===== config.mk =====
export PLATFORM = ihp-sg13g2
export DESIGN_NAME = vga_bus_writer_flat
export DESIGN_NICKNAME = d
export VERILOG_FILES = /design/src/rtl/vga_bus_writer_if.sv /design/src/rtl/vga_bus_writer.sv /design/src/flat_wrapper.sv
export SDC_FILE = /design/constraint.sdc
export NUM_CORES = 1
export LEC_CHECK = 0
export ABC_AREA = 1
export BUFFER_PORTS_ARGS = -buffer_cell sg13g2_buf_2
export CORE_MARGIN = 35
export CORE_UTILIZATION = 50
export CTS_BUF_LIST = sg13g2_buf_2 sg13g2_buf_4 sg13g2_buf_8
export CTS_CLUSTER_DIAMETER = 30
export DETAILED_ROUTE_END_ITERATION = 7
export PLACE_DENSITY = 0.74
export RECOVER_POWER = 50
export SLEW_MARGIN = 20
export SYNTH_ARGS = -nofsm -noshare
export SYNTH_HDL_FRONTEND = slang
export SYNTH_SLANG_ARGS = --single-unit

===== constraint.sdc =====
create_clock -name clk -period 2 [get_ports clk]
set_input_delay 0 -clock clk [delete_from_list [all_inputs] [get_ports clk]]
set_output_delay 0 -clock clk [all_outputs]
set_load 0.005 [all_outputs]

===== src/rtl/vga_bus_writer_if.sv =====
// Bus-side and frame-buffer-side signal bundle for vga_bus_writer.
// The master modport is the processor/testbench side, slave is the writer itself.
interface vga_bus_writer_if #(
  parameter int unsigned X_BITS = 8,
  parameter int unsigned Y_BITS = 7
);
  logic [7:0]               bus_addr;
  logic [7:0]               bus_data_in;
  logic                     bus_we;
  logic [7:0]               bus_data_out;
  logic                     bus_data_oe;
  logic [Y_BITS+X_BITS-1:0] fb_addr;
  logic                     fb_data;
  logic                     fb_we;
  logic [15:0]              config_colours;

  modport master (
    output bus_addr, bus_data_in, bus_we,
    input  bus_data_out, bus_data_oe, fb_addr, fb_data, fb_we, config_colours
  );

  modport slave (
    input  bus_addr, bus_data_in, bus_we,
    output bus_data_out, bus_data_oe, fb_addr, fb_data, fb_we, config_colours
  );
endinterface


===== src/rtl/vga_bus_writer.sv =====
// Bus-mapped VGA frame buffer writer: 8-register window, X/Y auto-increment
// with raster wrap, hardware run-fill engine and readable status.
module vga_bus_writer #(
  parameter logic [7:0]  BASE_ADDR    = 8'hB0,
  parameter int unsigned X_BITS       = 8,
  parameter int unsigned Y_BITS       = 7,
  parameter int unsigned X_MAX        = 160,
  parameter int unsigned Y_MAX        = 120,
  parameter logic [15:0] COLOUR_RESET = 16'h3333
) (
  input logic           clk,
  input logic           reset,
  vga_bus_writer_if.slave bus
);

  localparam logic [X_BITS-1:0] X_LAST = X_BITS'(X_MAX - 1);
  localparam logic [Y_BITS-1:0] Y_LAST = Y_BITS'(Y_MAX - 1);

  typedef enum logic {IDLE, FILL} state_t;

  state_t state_q, state_d;

  logic [X_BITS-1:0] x_q, x_adv;
  logic [Y_BITS-1:0] y_q, y_adv;
  logic              pix_q;
  logic              auto_inc_q;
  logic [7:0]        fill_len_q;
  logic [7:0]        remaining_q;
  logic [15:0]       colours_q;
  logic              fb_we_q;
  logic [Y_BITS+X_BITS-1:0] fb_addr_q;
  logic              fb_data_q;
  logic [7:0]        data_out_q;
  logic              data_oe_q;

  logic [8:0] off_full;
  logic [2:0] off;
  logic       in_win, wr, rd_status, busy;
  logic       issue, advance, pixel_wr, fill_go;
  logic [7:0] status;

  // Window decode; 9-bit difference keeps addresses below BASE out of range
  assign off_full  = {1'b0, bus.bus_addr} - {1'b0, BASE_ADDR};
  assign in_win    = off_full < 9'd8;
  assign off       = off_full[2:0];
  assign wr        = bus.bus_we && in_win;
  assign rd_status = !bus.bus_we && in_win && (off == 3'd7);
  assign busy      = (state_q == FILL);
  assign status    = {6'b0, auto_inc_q, busy};

  // Raster advance with wrap; out-of-range coordinates fold to 0 here
  always_comb begin
    x_adv = x_q + X_BITS'(1);
    y_adv = y_q;
    if (x_q >= X_LAST) begin
      x_adv = '0;
      y_adv = (y_q >= Y_LAST) ? '0 : y_q + Y_BITS'(1);
    end
  end

  always_ff @(posedge clk) begin
    if (reset) state_q <= IDLE;
    else       state_q <= state_d;
  end

  always_comb begin
    state_d  = state_q;
    issue    = 1'b0;
    advance  = 1'b0;
    pixel_wr = 1'b0;
    fill_go  = 1'b0;
    unique case (state_q)
      IDLE: begin
        if (wr && off == 3'd2) begin
          pixel_wr = 1'b1;
          issue    = 1'b1;
          advance  = auto_inc_q;
        end else if (wr && off == 3'd3 && bus.bus_data_in[1]) begin
          fill_go  = 1'b1;
          issue    = 1'b1;
          advance  = 1'b1;
          state_d  = FILL;
        end
      end
      FILL: begin
        // First pixel was issued on the trigger edge; remaining counts the rest
        if (remaining_q == 8'd0) begin
          state_d = IDLE;
        end else begin
          issue   = 1'b1;
          advance = 1'b1;
        end
      end
      default: state_d = IDLE;
    endcase
  end

  always_ff @(posedge clk) begin
    if (reset) begin
      x_q         <= '0;
      y_q         <= '0;
      pix_q       <= 1'b0;
      auto_inc_q  <= 1'b0;
      fill_len_q  <= 8'd0;
      remaining_q <= 8'd0;
      colours_q   <= COLOUR_RESET;
      fb_we_q     <= 1'b0;
      fb_addr_q   <= '0;
      fb_data_q   <= 1'b0;
      data_out_q  <= 8'd0;
      data_oe_q   <= 1'b0;
    end else begin
      if (advance) begin
        x_q <= x_adv;
        y_q <= y_adv;
      end else if (wr && !busy) begin
        if (off == 3'd0) y_q <= bus.bus_data_in[Y_BITS-1:0];
        if (off == 3'd1) x_q <= bus.bus_data_in[X_BITS-1:0];
      end

      if (pixel_wr) pix_q <= bus.bus_data_in[0];
      if (wr && !busy && off == 3'd3) auto_inc_q <= bus.bus_data_in[0];
      if (wr && !busy && off == 3'd4) fill_len_q <= bus.bus_data_in;
      if (wr && off == 3'd5) colours_q[7:0]  <= bus.bus_data_in;
      if (wr && off == 3'd6) colours_q[15:8] <= bus.bus_data_in;

      // Length 0 wraps to 255 remaining, giving a 256-pixel run
      if (fill_go)                        remaining_q <= fill_len_q - 8'd1;
      else if (busy && remaining_q != 0)  remaining_q <= remaining_q - 8'd1;

      fb_we_q <= issue;
      if (issue) begin
        fb_addr_q <= {y_q, x_q};
        fb_data_q <= pixel_wr ? bus.bus_data_in[0] : pix_q;
      end

      data_oe_q  <= rd_status;
      data_out_q <= rd_status ? status : 8'd0;
    end
  end

  assign bus.fb_we          = fb_we_q;
  assign bus.fb_addr        = fb_addr_q;
  assign bus.fb_data        = fb_data_q;
  assign bus.bus_data_out   = data_out_q;
  assign bus.bus_data_oe    = data_oe_q;
  assign bus.config_colours = colours_q;

endmodule


===== src/flat_wrapper.sv =====
// flat-port wrapper written by rule: the top's interface ports become plain ports
module vga_bus_writer_flat 
#(
  parameter logic [7:0]  BASE_ADDR    = 8'hB0,
  parameter int unsigned X_BITS       = 8,
  parameter int unsigned Y_BITS       = 7,
  parameter int unsigned X_MAX        = 160,
  parameter int unsigned Y_MAX        = 120,
  parameter logic [15:0] COLOUR_RESET = 16'h3333
)
  (clk, reset, bus_bus_addr, bus_bus_data_in, bus_bus_we, bus_bus_data_out, bus_bus_data_oe, bus_fb_addr, bus_fb_data, bus_fb_we, bus_config_colours);
  vga_bus_writer_if #(.X_BITS(X_BITS), .Y_BITS(Y_BITS)) bus_i ();
  input logic clk;
  input logic reset;
  input wire logic [$bits(bus_i.bus_addr)-1:0] bus_bus_addr;
  input wire logic [$bits(bus_i.bus_data_in)-1:0] bus_bus_data_in;
  input wire logic [$bits(bus_i.bus_we)-1:0] bus_bus_we;
  output wire logic [$bits(bus_i.bus_data_out)-1:0] bus_bus_data_out;
  output wire logic [$bits(bus_i.bus_data_oe)-1:0] bus_bus_data_oe;
  output wire logic [$bits(bus_i.fb_addr)-1:0] bus_fb_addr;
  output wire logic [$bits(bus_i.fb_data)-1:0] bus_fb_data;
  output wire logic [$bits(bus_i.fb_we)-1:0] bus_fb_we;
  output wire logic [$bits(bus_i.config_colours)-1:0] bus_config_colours;
  assign bus_i.bus_addr = bus_bus_addr;
  assign bus_i.bus_data_in = bus_bus_data_in;
  assign bus_i.bus_we = bus_bus_we;
  assign bus_bus_data_out = bus_i.bus_data_out;
  assign bus_bus_data_oe = bus_i.bus_data_oe;
  assign bus_fb_addr = bus_i.fb_addr;
  assign bus_fb_data = bus_i.fb_data;
  assign bus_fb_we = bus_i.fb_we;
  assign bus_config_colours = bus_i.config_colours;
  vga_bus_writer #(.BASE_ADDR(BASE_ADDR), .X_BITS(X_BITS), .Y_BITS(Y_BITS), .X_MAX(X_MAX), .Y_MAX(Y_MAX), .COLOUR_RESET(COLOUR_RESET)) u_core (.clk(clk), .reset(reset), .bus(bus_i));
endmodule

# After elaboration in Yosys (flattened, before gate mapping)
# Index checks and enable logic that the tools add are counted.
[totals] reg_bits=76 inputBits=19 out_inout_bits=42
[classes] n_addsub=5 order_cmp=3 n_eq_ne=8 n_mux=23 bitwise_logic=2 n_reduce_logical=24
[ops] op="two-way mux 8 bit" n=6
[ops] op="two-way mux 7 bit" n=5
[ops] op="subtractor 8 x 1 -> 8 bit, second input constant" n=2
[ops] op="== test 3 bit, second input constant" n=4
[ops] op="logical AND 1 bit" n=12
[ops] op="< comparator 9 x 4 -> 1 bit, second input constant" n=1
[ops] op="two-way mux 1 bit" n=9
[ops] op="subtractor 8 x 8 -> 9 bit, second input constant" n=1
[ops] op="adder 8 x 1 -> 8 bit, second input constant" n=1
[ops] op=">= comparator 8 bit, second input constant" n=1
[ops] op="logical NOT 8 bit" n=1
[ops] op="nonzero test 2 bit" n=4
[ops] op="nonzero test 8 bit" n=1
[ops] op="adder 7 x 1 -> 7 bit, second input constant" n=1
[ops] op=">= comparator 7 bit, second input constant" n=1
[ops] op="== test 3 x 2 -> 1 bit, second input constant" n=2
[ops] op="case mux 1 bit (2 select lines)" n=3
[ops] op="== test 3 x 1 -> 1 bit, second input constant" n=1
[ops] op="logical NOT 3 bit" n=1
[ops] op="AND reduction 3 bit" n=1
[ops] op="logical NOT 1 bit" n=2
[ops] op="inequality test 2 bit, second input constant" n=1
[ops] op="NOT 1 bit" n=2
[ops] op="AND reduction 2 bit" n=1
[ops] op="OR reduction 2 bit" n=1

# Longest topological paths before layout
# Gate-level depths: netlist (run 1).
[logic_depth] ltp_word=10 mapped_depth=15 depth_no_buf=14

# Least setup slack after synthesis (run 1)
# OpenSTA, ideal clock, no wires.
[synth_path] path_type="reg-to-reg" startpoint="register u_core.state_q, in the netlist u_core.busy" endpoint="register u_core.y_q[3]" setup_ps=124 arrival_ps=1217 required_ps=1876 path_slack_ps=660 path_stages_with_launch=15 n_path_buf=2 period_less_slack_ps=1340 cell_sequence="dfrbpq_1 > nor2_1 > inv_1 > nor2_2 > nand3_1 > buf_4 > nand2_2 > inv_4 > nand2_2 > inv_4 > nor2_2 > a21oi_2 > buf_4 > o21ai_1 > a21oi_1"
[synth_via] elab_chain_len=4 elab_cells_between_ends=9
[synth_rtl] element="from (decl)" line="vga_bus_writer.sv:21" source="state_t state_q, state_d;"
[synth_rtl] element="from (signal assigned)" line="vga_bus_writer.sv:63" source="else state_q <= state_d;"
[synth_rtl] element="NOT 1 bit / logical NOT 1 bit (equally long branches)" line="vga_bus_writer.sv:72, vga_bus_writer.sv:116"
[synth_rtl] element="case mux 1 bit (2 select lines) / logical AND 1 bit (equally long branches)" line="vga_bus_writer.sv:72, vga_bus_writer.sv:116"
[synth_rtl] element="inequality test 2 bit (no source line) / nonzero test 2 bit (equally long branches)"
[synth_rtl] element="AND reduction 3 bit (no source line)"
[synth_rtl] element="to (signal assigned)" line="vga_bus_writer.sv:115" source="y_q <= y_adv;"
[synth_rtl] element="to (signal assigned)" line="vga_bus_writer.sv:117" source="if (off == 3'd0) y_q <= bus.bus_data_in[Y_BITS-1:0];"
[synth_rtl] element="to (decl)" line="vga_bus_writer.sv:24" source="logic [Y_BITS-1:0] y_q, y_adv;"
# Several ways; a longest one is shown, not always the timed one.
# A chain may end at the register's enable or synchronous reset.

# Final worst setup path (run 1)
[layout_path] startpoint="register u_core.state_q, in the netlist u_core.busy" endpoint="register u_core.y_q[5]"
# Same word-level chain as after synthesis.

==> qor.yml, run 1 <==
leakagePower_nw: 279
vias: 3098
cts_setup_buffers: 0
cts.clk_slew.worst_paths_ps: 30
cts_buffers: 17
synth-seq-area-share: 0.544
fin_util: 0.668
syn_avg_cell_area_um2: 15.6
io-pin-count: 61
ys_ff_latch: 70
cts_tree: "done"
synth_common_cells: "70 x dfrbpq_1, 62 x o21ai_1, 57 x a21oi_1"
tns_ps: 0
final_cells: 576
maxCapViolCount: 0
fin_ws_ps: 312
syn_inst: 405
slew_headroom: 0.889
cp_max_fo: 8
cts_sinks: 70
pre_cts_ws_ps: 253
placed_area_um2: 7330
cp.arrival_ps: 1900
synth.area.top_cells: "dfrbpq_1 54%, o21ai_1 8.9%, a21oi_1 8.2%, inv_1 4.1%, nor2_1 3.8%"
rsz0062_at_grt: "false"
status: "finished, violations left"
critical_path_class: "flip-flop to flip-flop"
p_switching_mw: 0.450
vias_per_cell: 5.38
grt_max_degree: 17
stdcell_area_um2: 7900
h-tree-depth: 4
rrSetupSlack_ps: 310
drc: 0
metal2Wirelength_mm: 6.78
nWellTaps: 0
grt_pass1_vias: 3252
hold_viol: 0
startpoint_type: "flip-flop"
violations: "max-fanout violations"
antenna_found_initial: 0
antenna_left: 0
finalCriticalPeriod_ps: 1690
crit_family: "simple AND/OR/NAND/NOR gates"
drt_wl_total_mm: 13.4
swShare: 0.151
fp-row-count: 28
initial_core_util: 0.532
fin_skew_ps: 4.76
ys_types: 31
avgRoutedWirePerCell_um: 23.3
die_w_um: 182
yosys.area.top_type: "dfrbpq_1"
final_min_period_over_clock_period: 0.844
drive_gt1_frac: 0.0851
core_um2: 11800
cp-end-kind: "flip-flop"
synth_simple_gate_area_frac: 0.159
clkPwrFrac: 0.338
chipHeight_um: 182
internal_power_mw: 2.52
grt_use_total: 0.0541
crit_chain: "nor2_1, inv_1, nor2_2, nand3_1, nand2_2, inv_4, nand2_2, inv_4, nor2_2, a21oi_2, buf_1, nor2b_1, a21oi_1"
nFillCells: 630
critPathMaxStageDelay_ps: 270
synth_xor_area_frac: 0.0161
critical_path_required_ps: 2210
gp_congestion: 0.503
clk_root_buffer_cell: "buf_4"
tightest_slew_ps: 278
n_antenna_cell: 0
grt_first_pass_wirelength_mm: 20.7
wl_metal4_um: 409
synth_mux_area_frac: 0
ctsLongestPathBuffers: 2
slew_viol_final: 0
grt_remaining_overflow: 0
timing.fmax_mhz: 593
yosysMostFrequentCell: "dfrbpq_1"
pwr-share-seq: 0.630
yosys_warnings: 1
p_comb_frac: 0.032
crit_path_top_delay_cell: "nand3_1"
synth_top_area_frac: 0.544
final-setup-viol-count: 0
io_buffer_count: 54
synth_ff_type: "dfrbpq_1"
drtIter0Drc: 103
synth_comb_area_leader: "compound AO/OA/AOI/OAI gates"
cp_num_buf_inv: 4
finish.net_count: 587
die_area_um2: 33200
firstDrtPassIters: 4
dpl.cell_count: 536
wl_metal3_mm: 6.21
synth_compound_area_frac: 0.201
clock_latency_ps: 330
drv_fanout: 1
area_delta_synth_final_pct: 25.4
p_per_area_nw_per_um2: 377
peakVddDrop_mv: 4.01
hp-class: "primary input to flip-flop"
dp_hpwl_mm: 10.8
netlist_area_um2: 6300
-- power groups by stage --
| stage | sequential (mW) | combinational, mW | clock, mW |
|---|---|---|---|
| floorplan | 1.89 | 0.0465 | 0 |
| global placement | 1.89 | 0.0759 | 0 |
| detailed placement | 1.89 | 0.0765 | 0 |
| CTS | 1.88 | 0.0911 | 1.02 |
| global route | 1.87 | 0.106 | 1.08 |
| finish | 1.88 | 0.0943 | 1.01 |
-- worst paths after layout --
| kind | endpoint | cells past startpoint | start |
|---|---|---|---|
| worst min-delay path | u_core.bus.config_colours[0]$_SDFFE_PP1P_ | 4 | bus_bus_addr[2] |
| worst max-delay path | u_core.y_q[5]$_SDFFE_PP0P_ | 13 | u_core.busy$_SDFF_PP0_ |
| worst min register to register | u_core.bus.config_colours[4]$_SDFFE_PP1P_ | 2 | u_core.bus.config_colours[4]$_SDFFE_PP1P_ |
| worst max register to register | u_core.y_q[5]$_SDFFE_PP0P_ | 13 | u_core.busy$_SDFF_PP0_ |
-- final cells by class --
class | instances | area [um^2] | area share
clock buffer | 17 | 392 | 0.0496
clock inverter | 10 | 54.4 | 0.00689
inverter | 53 | 305 | 0.0386
multi-input combinational | 258 | 2350 | 0.298
sequential | 70 | 3430 | 0.434
tie | 76 | 552 | 0.0698
timing repair buffer | 92 | 816 | 0.103
-- cell families after synthesis --
family	count (synthesis)
compound gates	134
buf+inv	75
simple gates	117
other cells	2
flops	70
xor+xnor	7
-- per-layer routing --
layer   track usage  part of all wire
Metal5            0                 0
Metal4      0.00311             0.031
Metal3       0.0927              0.46
Metal2        0.124              0.51
-- cell usage in the layout, fill, tap and decap left out, drive strengths merged, types with 10 or more instances in the layout --
cell type,synthesis,final
dlygate4sd3,0,13
buf,22,96
inv,53,63
nor3,19,19
nand3,10,10
nand2,33,33
nor2,36,36
tiehi,1,70
dfrbpq,70,70
a21oi,58,58
o21ai,62,62
-- flip-flops by register name, indices dropped and copies added, names as in the netlist --
signal                     flops
u_core.bus.fb_we               1
u_core.fill_len_q              8
u_core.bus.config_colours     16
u_core.bus.fb_data             1
u_core.pix_q                   1
u_core.x_q                     8
u_core.bus.fb_addr            15
u_core.auto_inc_q              1
u_core.bus.bus_data_oe         1
u_core.busy                    1
u_core.remaining_q             8
u_core.bus.bus_data_out        2
u_core.y_q                     7
-- metrics by stage --
| step | power [mW] | hold WS, ps |
|---|---|---|
| after floorplan | 1.94 | 72.6 |
| after global placement | 1.97 | 152 |
| after detailed placement | 1.97 | 157 |
| after CTS | 2.99 | 27.2 |
| after global routing | 3.06 | 31.2 |
| final | 2.98 | 23.0 |
-- worst register-to-register path, delay by kind of cell, from the launching register on --
| kind | cells | stage delay, ps |
|---|---|---|
| DFF | 1 | 200 |
| and+or+nand+nor | 7 | 850 |
| AOI/OAI and AO/OA | 2 | 180 |
| buffers and inverters | 4 | 340 |
-- what timing repair did --
item	4_1_cts	5_1_grt
hold endpoints to repair	29	0
hold buffers	13	0
resized for setup	0	0
Note: power is estimated with default switching activity, not from simulation.
==> inputs of run 2 (changes only) <==
Clock period 2 ns to 1.6 ns, I/O delays scaled along.
==> qor.yml, run 2 (synthesis gave the netlist of run 1 again) <==
status: "finished, violations left"
violations: "max-fanout violations"
clk_root_buffer_cell: "buf_4"
critical_path_class: "flip-flop to flip-flop"
final_min_period_over_clock_period: 0.912  # +0.0685
peakVddDrop_mv: 4.97  # +24%
slew_viol_final: 0  # unchanged
tightest_slew_ps: 329  # +50.9 ps
grtUsagemetal3: 0.0944  # +0.00166
wl_metal3_mm: 6.29  # +1.3%
drc: 0  # unchanged
stdcell_area_um2: 8000  # +1.2%
initial_core_util: 0.532  # unchanged
grtUsagemetal4: 0  # -0.00311
grt_use_total: 0.0547  # +0.000577
area_delta_synth_final_pct: 26.9
cp_max_fo: 8  # unchanged
gp_congestion: 0.509  # +1.2%
drt_wl_total_mm: 13.4  # -0.26%
die_w_um: 182  # unchanged
nFillCells: 633  # +0.48%
vias_per_cell: 5.44  # +1.1%
die_area_um2: 33200  # unchanged
slew_headroom: 0.869  # -0.0203
largest_reg_flops: 16  # unchanged
final_cell_mix: "70 x dfrbpq_1, 70 x tiehi, 68 x buf_1"
grt_max_degree: 17  # unchanged
p_per_area_nw_per_um2: 466  # +24%
wl_metal4_um: 242  # -41%
vias: 3176  # +2.5%
io-pin-count: 61  # unchanged
metal2Wirelength_mm: 6.83  # +0.66%
top_usage_layer: "Metal2"
regArea_um2: 3430  # unchanged
n_antenna_cell: 0  # unchanged
critical_path_required_ps: 1810  # -400 ps
chipHeight_um: 182  # unchanged
timing.fmax_mhz: 685  # +16%
cts.clk_slew.worst_paths_ps: 30  # about the same
avgRoutedWirePerCell_um: 22.9  # -1.6%
grt_first_pass_wirelength_mm: 20.6  # -0.17%
hold_viol: 0  # unchanged
ctsLongestPathBuffers: 2  # unchanged
io_buffer_count: 54  # unchanged
cp-end-kind: "flip-flop"
grt_use_metal2: 0.128  # +0.00363
final_cells: 584  # +1.4%
hp-class: "primary input to flip-flop"
maxCapViolCount: 0  # unchanged
dpl.cell_count: 541  # +0.93%
cp.arrival_ps: 1670  # -230 ps
h-tree-depth: 4  # unchanged
grt_remaining_overflow: 0  # unchanged
antenna_found_initial: 0  # unchanged
nWellTaps: 0  # unchanged
multi_input_area_um2: 2380  # +1.1%
firstDrtPassIters: 4  # unchanged
grt_pass1_vias: 3206  # -1.4%
leakagePower_nw: 275  # -1.7%
dp_hpwl_mm: 10.7  # -0.18%
fp-row-count: 28  # unchanged
tns_ps: 0  # unchanged
clock_latency_ps: 330  # about the same
drv_fanout: 1  # unchanged
rsz0062_at_grt: "false"
finish.net_count: 595  # +1.4%
drive_gt1_frac: 0.0942  # +0.00911
fin_skew_ps: 4.58  # -0.180 ps
drtIter0Drc: 152  # +48%
placed_area_um2: 7370  # +0.49%
cts_sinks: 70  # unchanged
cts_tree: "done"
final-setup-viol-count: 0  # unchanged
core_um2: 11800  # unchanged
startpoint_type: "flip-flop"
antenna_left: 0  # unchanged
finalCriticalPeriod_ps: 1460  # -228 ps
cts_buffers: 17  # unchanged
fin_util: 0.676  # +0.00797
[run 2: routing by layer]
metal   share of wire  up-vias
Metal5        0.00052        -
Metal4          0.018        2
Metal3           0.47       58
Metal2           0.51     1433
Metal1              -     1683
[run 2: cell type report]
| type | count | share of cell area |
|---|---|---|
| timing repair buffer | 100 | 0.111 |
| multi-input combinational | 258 | 0.297 |
| inverter | 53 | 0.0381 |
| clock buffer | 17 | 0.0490 |
| sequential | 70 | 0.429 |
| clock inverter | 10 | 0.00681 |
| tie | 76 | 0.0690 |
[run 2: power breakdown]
part	internal [mW]	switching (mW)
Sequential	2.34	0.00172
Clock	0.772	0.487
Combinational	0.0429	0.0771
Total	3.16	0.566
[run 2: worst max-delay path, cell delays in order (launching register included)]
cell and delay (ps):
dfrbpq_1 210, nor2_1 70, inv_1 70, nor2_2 70, nand3_1 130, buf_1 100
nand2_2 50, inv_4 40, nand2_2 50, inv_4 50, nor2_2 120, a21oi_2 90
buf_2 140, o21ai_1 100, a21oi_1 50
[run 2: per-stage QoR]
step	power, mW	setup WS, ps	hold slack [ps]
after floorplan	2.43	260	72.6
after global placement	2.46	135	153
after detailed placement	2.46	56.3	157
after CTS	3.74	59.4	30.0
after global routing	3.82	5.21	28.3
final	3.72	140	49.8
[run 2: final timing paths]
path                                             startpoint                                        end  slack [ps]  cells after the start
setup / recovery                     u_core.busy$_SDFF_PP0_                 u_core.y_q[0]$_SDFFE_PP0P_         140                     14
hold / removal                              bus_bus_addr[3]             u_core.auto_inc_q$_SDFFE_PP0P_          50                      5
setup reg to reg                     u_core.busy$_SDFF_PP0_                 u_core.y_q[0]$_SDFFE_PP0P_         140                     14
hold reg to reg   u_core.bus.config_colours[4]$_SDFFE_PP1P_  u_core.bus.config_colours[4]$_SDFFE_PP1P_         300                      2
[run 2: timing repair]
item | in CTS | in global routing
resized for setup | 0 | 4
hold endpoints to repair | 32 | 0
endpoints found under the setup margin | 0 | 11
hold buffers | 14 | 0
setup buffers | 0 | 2
==> inputs of run 3 (changes only) <==
Settings changed: PLACE_DENSITY 0.74 to 0.77.
Clock period 1.6 ns to 1.25 ns, I/O delays scaled along.
==> qor.yml, run 3 (synthesis gave the netlist of run 1 again) <==
hold_viol: 0  # unchanged
cts_buffers: 17  # unchanged
nWellTaps: 0  # unchanged
ctsLongestPathBuffers: 2  # unchanged
area_delta_synth_final_pct: 41.9
finish.net_count: 644  # +8.2%
final-setup-viol-count: 20  # +20
critical_path_class: "flip-flop to flip-flop"
n_antenna_cell: 0  # unchanged
antenna_left: 0  # unchanged
drt_wl_total_mm: 14.7  # +9.6%
pre_cts_ws_ps: -163  # -220 ps
cts.clk_slew.worst_paths_ps: 30  # about the same
tightest_slew_ps: 242  # -87.2 ps
grt_remaining_overflow: 0  # unchanged
nFillCells: 532  # -16%
drv_fanout: 1  # unchanged
cts_sinks: 70  # unchanged
maxCapViolCount: 0  # unchanged
grt_pass1_vias: 3407  # +6.3%
fin_ws_ps: -111  # -251 ps
antenna_found_initial: 0  # unchanged
finalCriticalPeriod_ps: 1360  # -98.8 ps
startpoint_type: "flip-flop"
p_per_area_nw_per_um2: 545  # +17%
largest_reg_flops: 16  # unchanged
mostFrequentLayoutCell: "buf_1"
final_cell_mix: "91 x buf_1, 70 x tiehi, 68 x dfrbpq_1"
fin_skew_ps: 4.30  # -0.281 ps
status: "finished, violations left"
violations: "max-fanout violations, negative setup slack"
cp-end-kind: "flip-flop"
leakagePower_nw: 242  # -12%
chipHeight_um: 182  # unchanged
vias: 3415  # +7.5%
gp_congestion: 0.509  # about the same
firstDrtPassIters: 4  # unchanged
grt_max_degree: 17  # unchanged
slew_headroom: 0.904  # +0.0348
peakVddDrop_mv: 8.90  # +79%
grt_use_total: 0.0579  # +0.00320
clk_root_buffer_cell: "buf_4"
grt_first_pass_wirelength_mm: 22.0  # +6.6%
avgRoutedWirePerCell_um: 23.0  # +0.31%
cp_max_fo: 6  # -2
io_buffer_count: 54  # unchanged
power.total_mw: 4.88  # +31%
drive_gt1_frac: 0.193  # +0.0986
h-tree-depth: 4  # unchanged
cts_tree: "done"
clock_latency_ps: 330  # about the same
dp_hpwl_mm: 10.9  # +1.8%
timing.fmax_mhz: 735  # +7.3%
initial_core_util: 0.532  # unchanged
vias_per_cell: 5.35  # -1.6%
drc: 0  # unchanged
drtIter0Drc: 202  # +33%
fp-row-count: 28  # unchanged
die_w_um: 182  # unchanged
core_um2: 11800  # unchanged
hp-class: "primary input to flip-flop"
io-pin-count: 61  # unchanged
die_area_um2: 33200  # unchanged
critical_path_required_ps: 1470  # -340 ps
slew_viol_final: 0  # unchanged
final_min_period_over_clock_period: 1.09  # +0.176
cp.arrival_ps: 1580  # -90 ps
rsz0062_at_grt: "true"
[run 3: routing by layer]
layer   GRT usage  vias to the layer above  routed length, um  share of wire
Metal3     0.0906                       97               6040           0.41
Metal5          0                        -                 44         0.0030
Metal4          0                        3                615          0.042
Metal2      0.147                     1525               7950           0.54
Metal1          -                     1790                  -              -
[run 3: cell type report]
type / instances / area (um^2) / area share
Inverter: 53 / 328 / 0.0367
Sequential cell: 70 / 3430 / 0.384
Clock inverter: 10 / 54.4 / 0.00609
Clock buffer: 22 / 437 / 0.0489
Timing Repair Buffer: 149 / 1580 / 0.177
Tie cell: 76 / 552 / 0.0617
Multi-Input combinational cell: 258 / 2550 / 0.286
[run 3: where the power goes]
part / switching, mW / internal, mW
clock network: 0.651 / 1.06
logic: 0.102 / 0.0577
registers: 0.00213 / 3.00
[run 3: timing repair]
action,in CTS,in global routing
endpoints found under the hold margin,29,0
setup endpoints to repair,28,39
resized for setup,15,49
setup buffers,5,8
pin swaps,6,18
hold buffers,12,0
[run 3: stage by stage]
| step | hold slack (ps) | area [um^2] | TNS (ps) | std cells | util |
|---|---|---|---|---|---|
| 2_1_floorplan | 72.6 | 6870 | -255 | 479 | - |
| 3_3_place_gp | 150 | 7810 | -1000 | 585 | 0.660 |
| 3_5_place_dp | 153 | 7810 | -2660 | 585 | 0.660 |
| 4_1_cts | 19.5 | 8630 | -371 | 634 | 0.729 |
| 5_1_grt | 33.7 | 8940 | -4180 | 638 | 0.755 |
| 6_report | 38.9 | 8940 | -1240 | 638 | 0.755 |
[run 3: worst max-delay path, stage by stage, from the launching register on]
cell      delay (ps)
dfrbpq_2         190
nor2_2            50
inv_2             40
nor2_2            60
nand3_1          120
buf_8            120
nand2_1           40
o21ai_1          130
nor2_2           100
nand2b_1          80
nor2_2           100
nand4_1          100
nor2b_1           90
nor2b_1           40
[run 3: path summary, 6_finish.rpt]
check	start	endpoint	slack, ps	depth (start not counted)
setup / recovery	u_core.busy$_SDFF_PP0_	u_core.remaining_q[7]$_SDFFE_PP0P_	-110	13
setup reg to reg	u_core.busy$_SDFF_PP0_	u_core.remaining_q[7]$_SDFFE_PP0P_	-110	13
hold / removal	bus_bus_addr[1]	u_core.fill_len_q[6]$_SDFFE_PP0P_	40	4
hold reg to reg	u_core.bus.config_colours[4]$_SDFFE_PP1P_	u_core.bus.config_colours[4]$_SDFFE_PP1P_	300	2
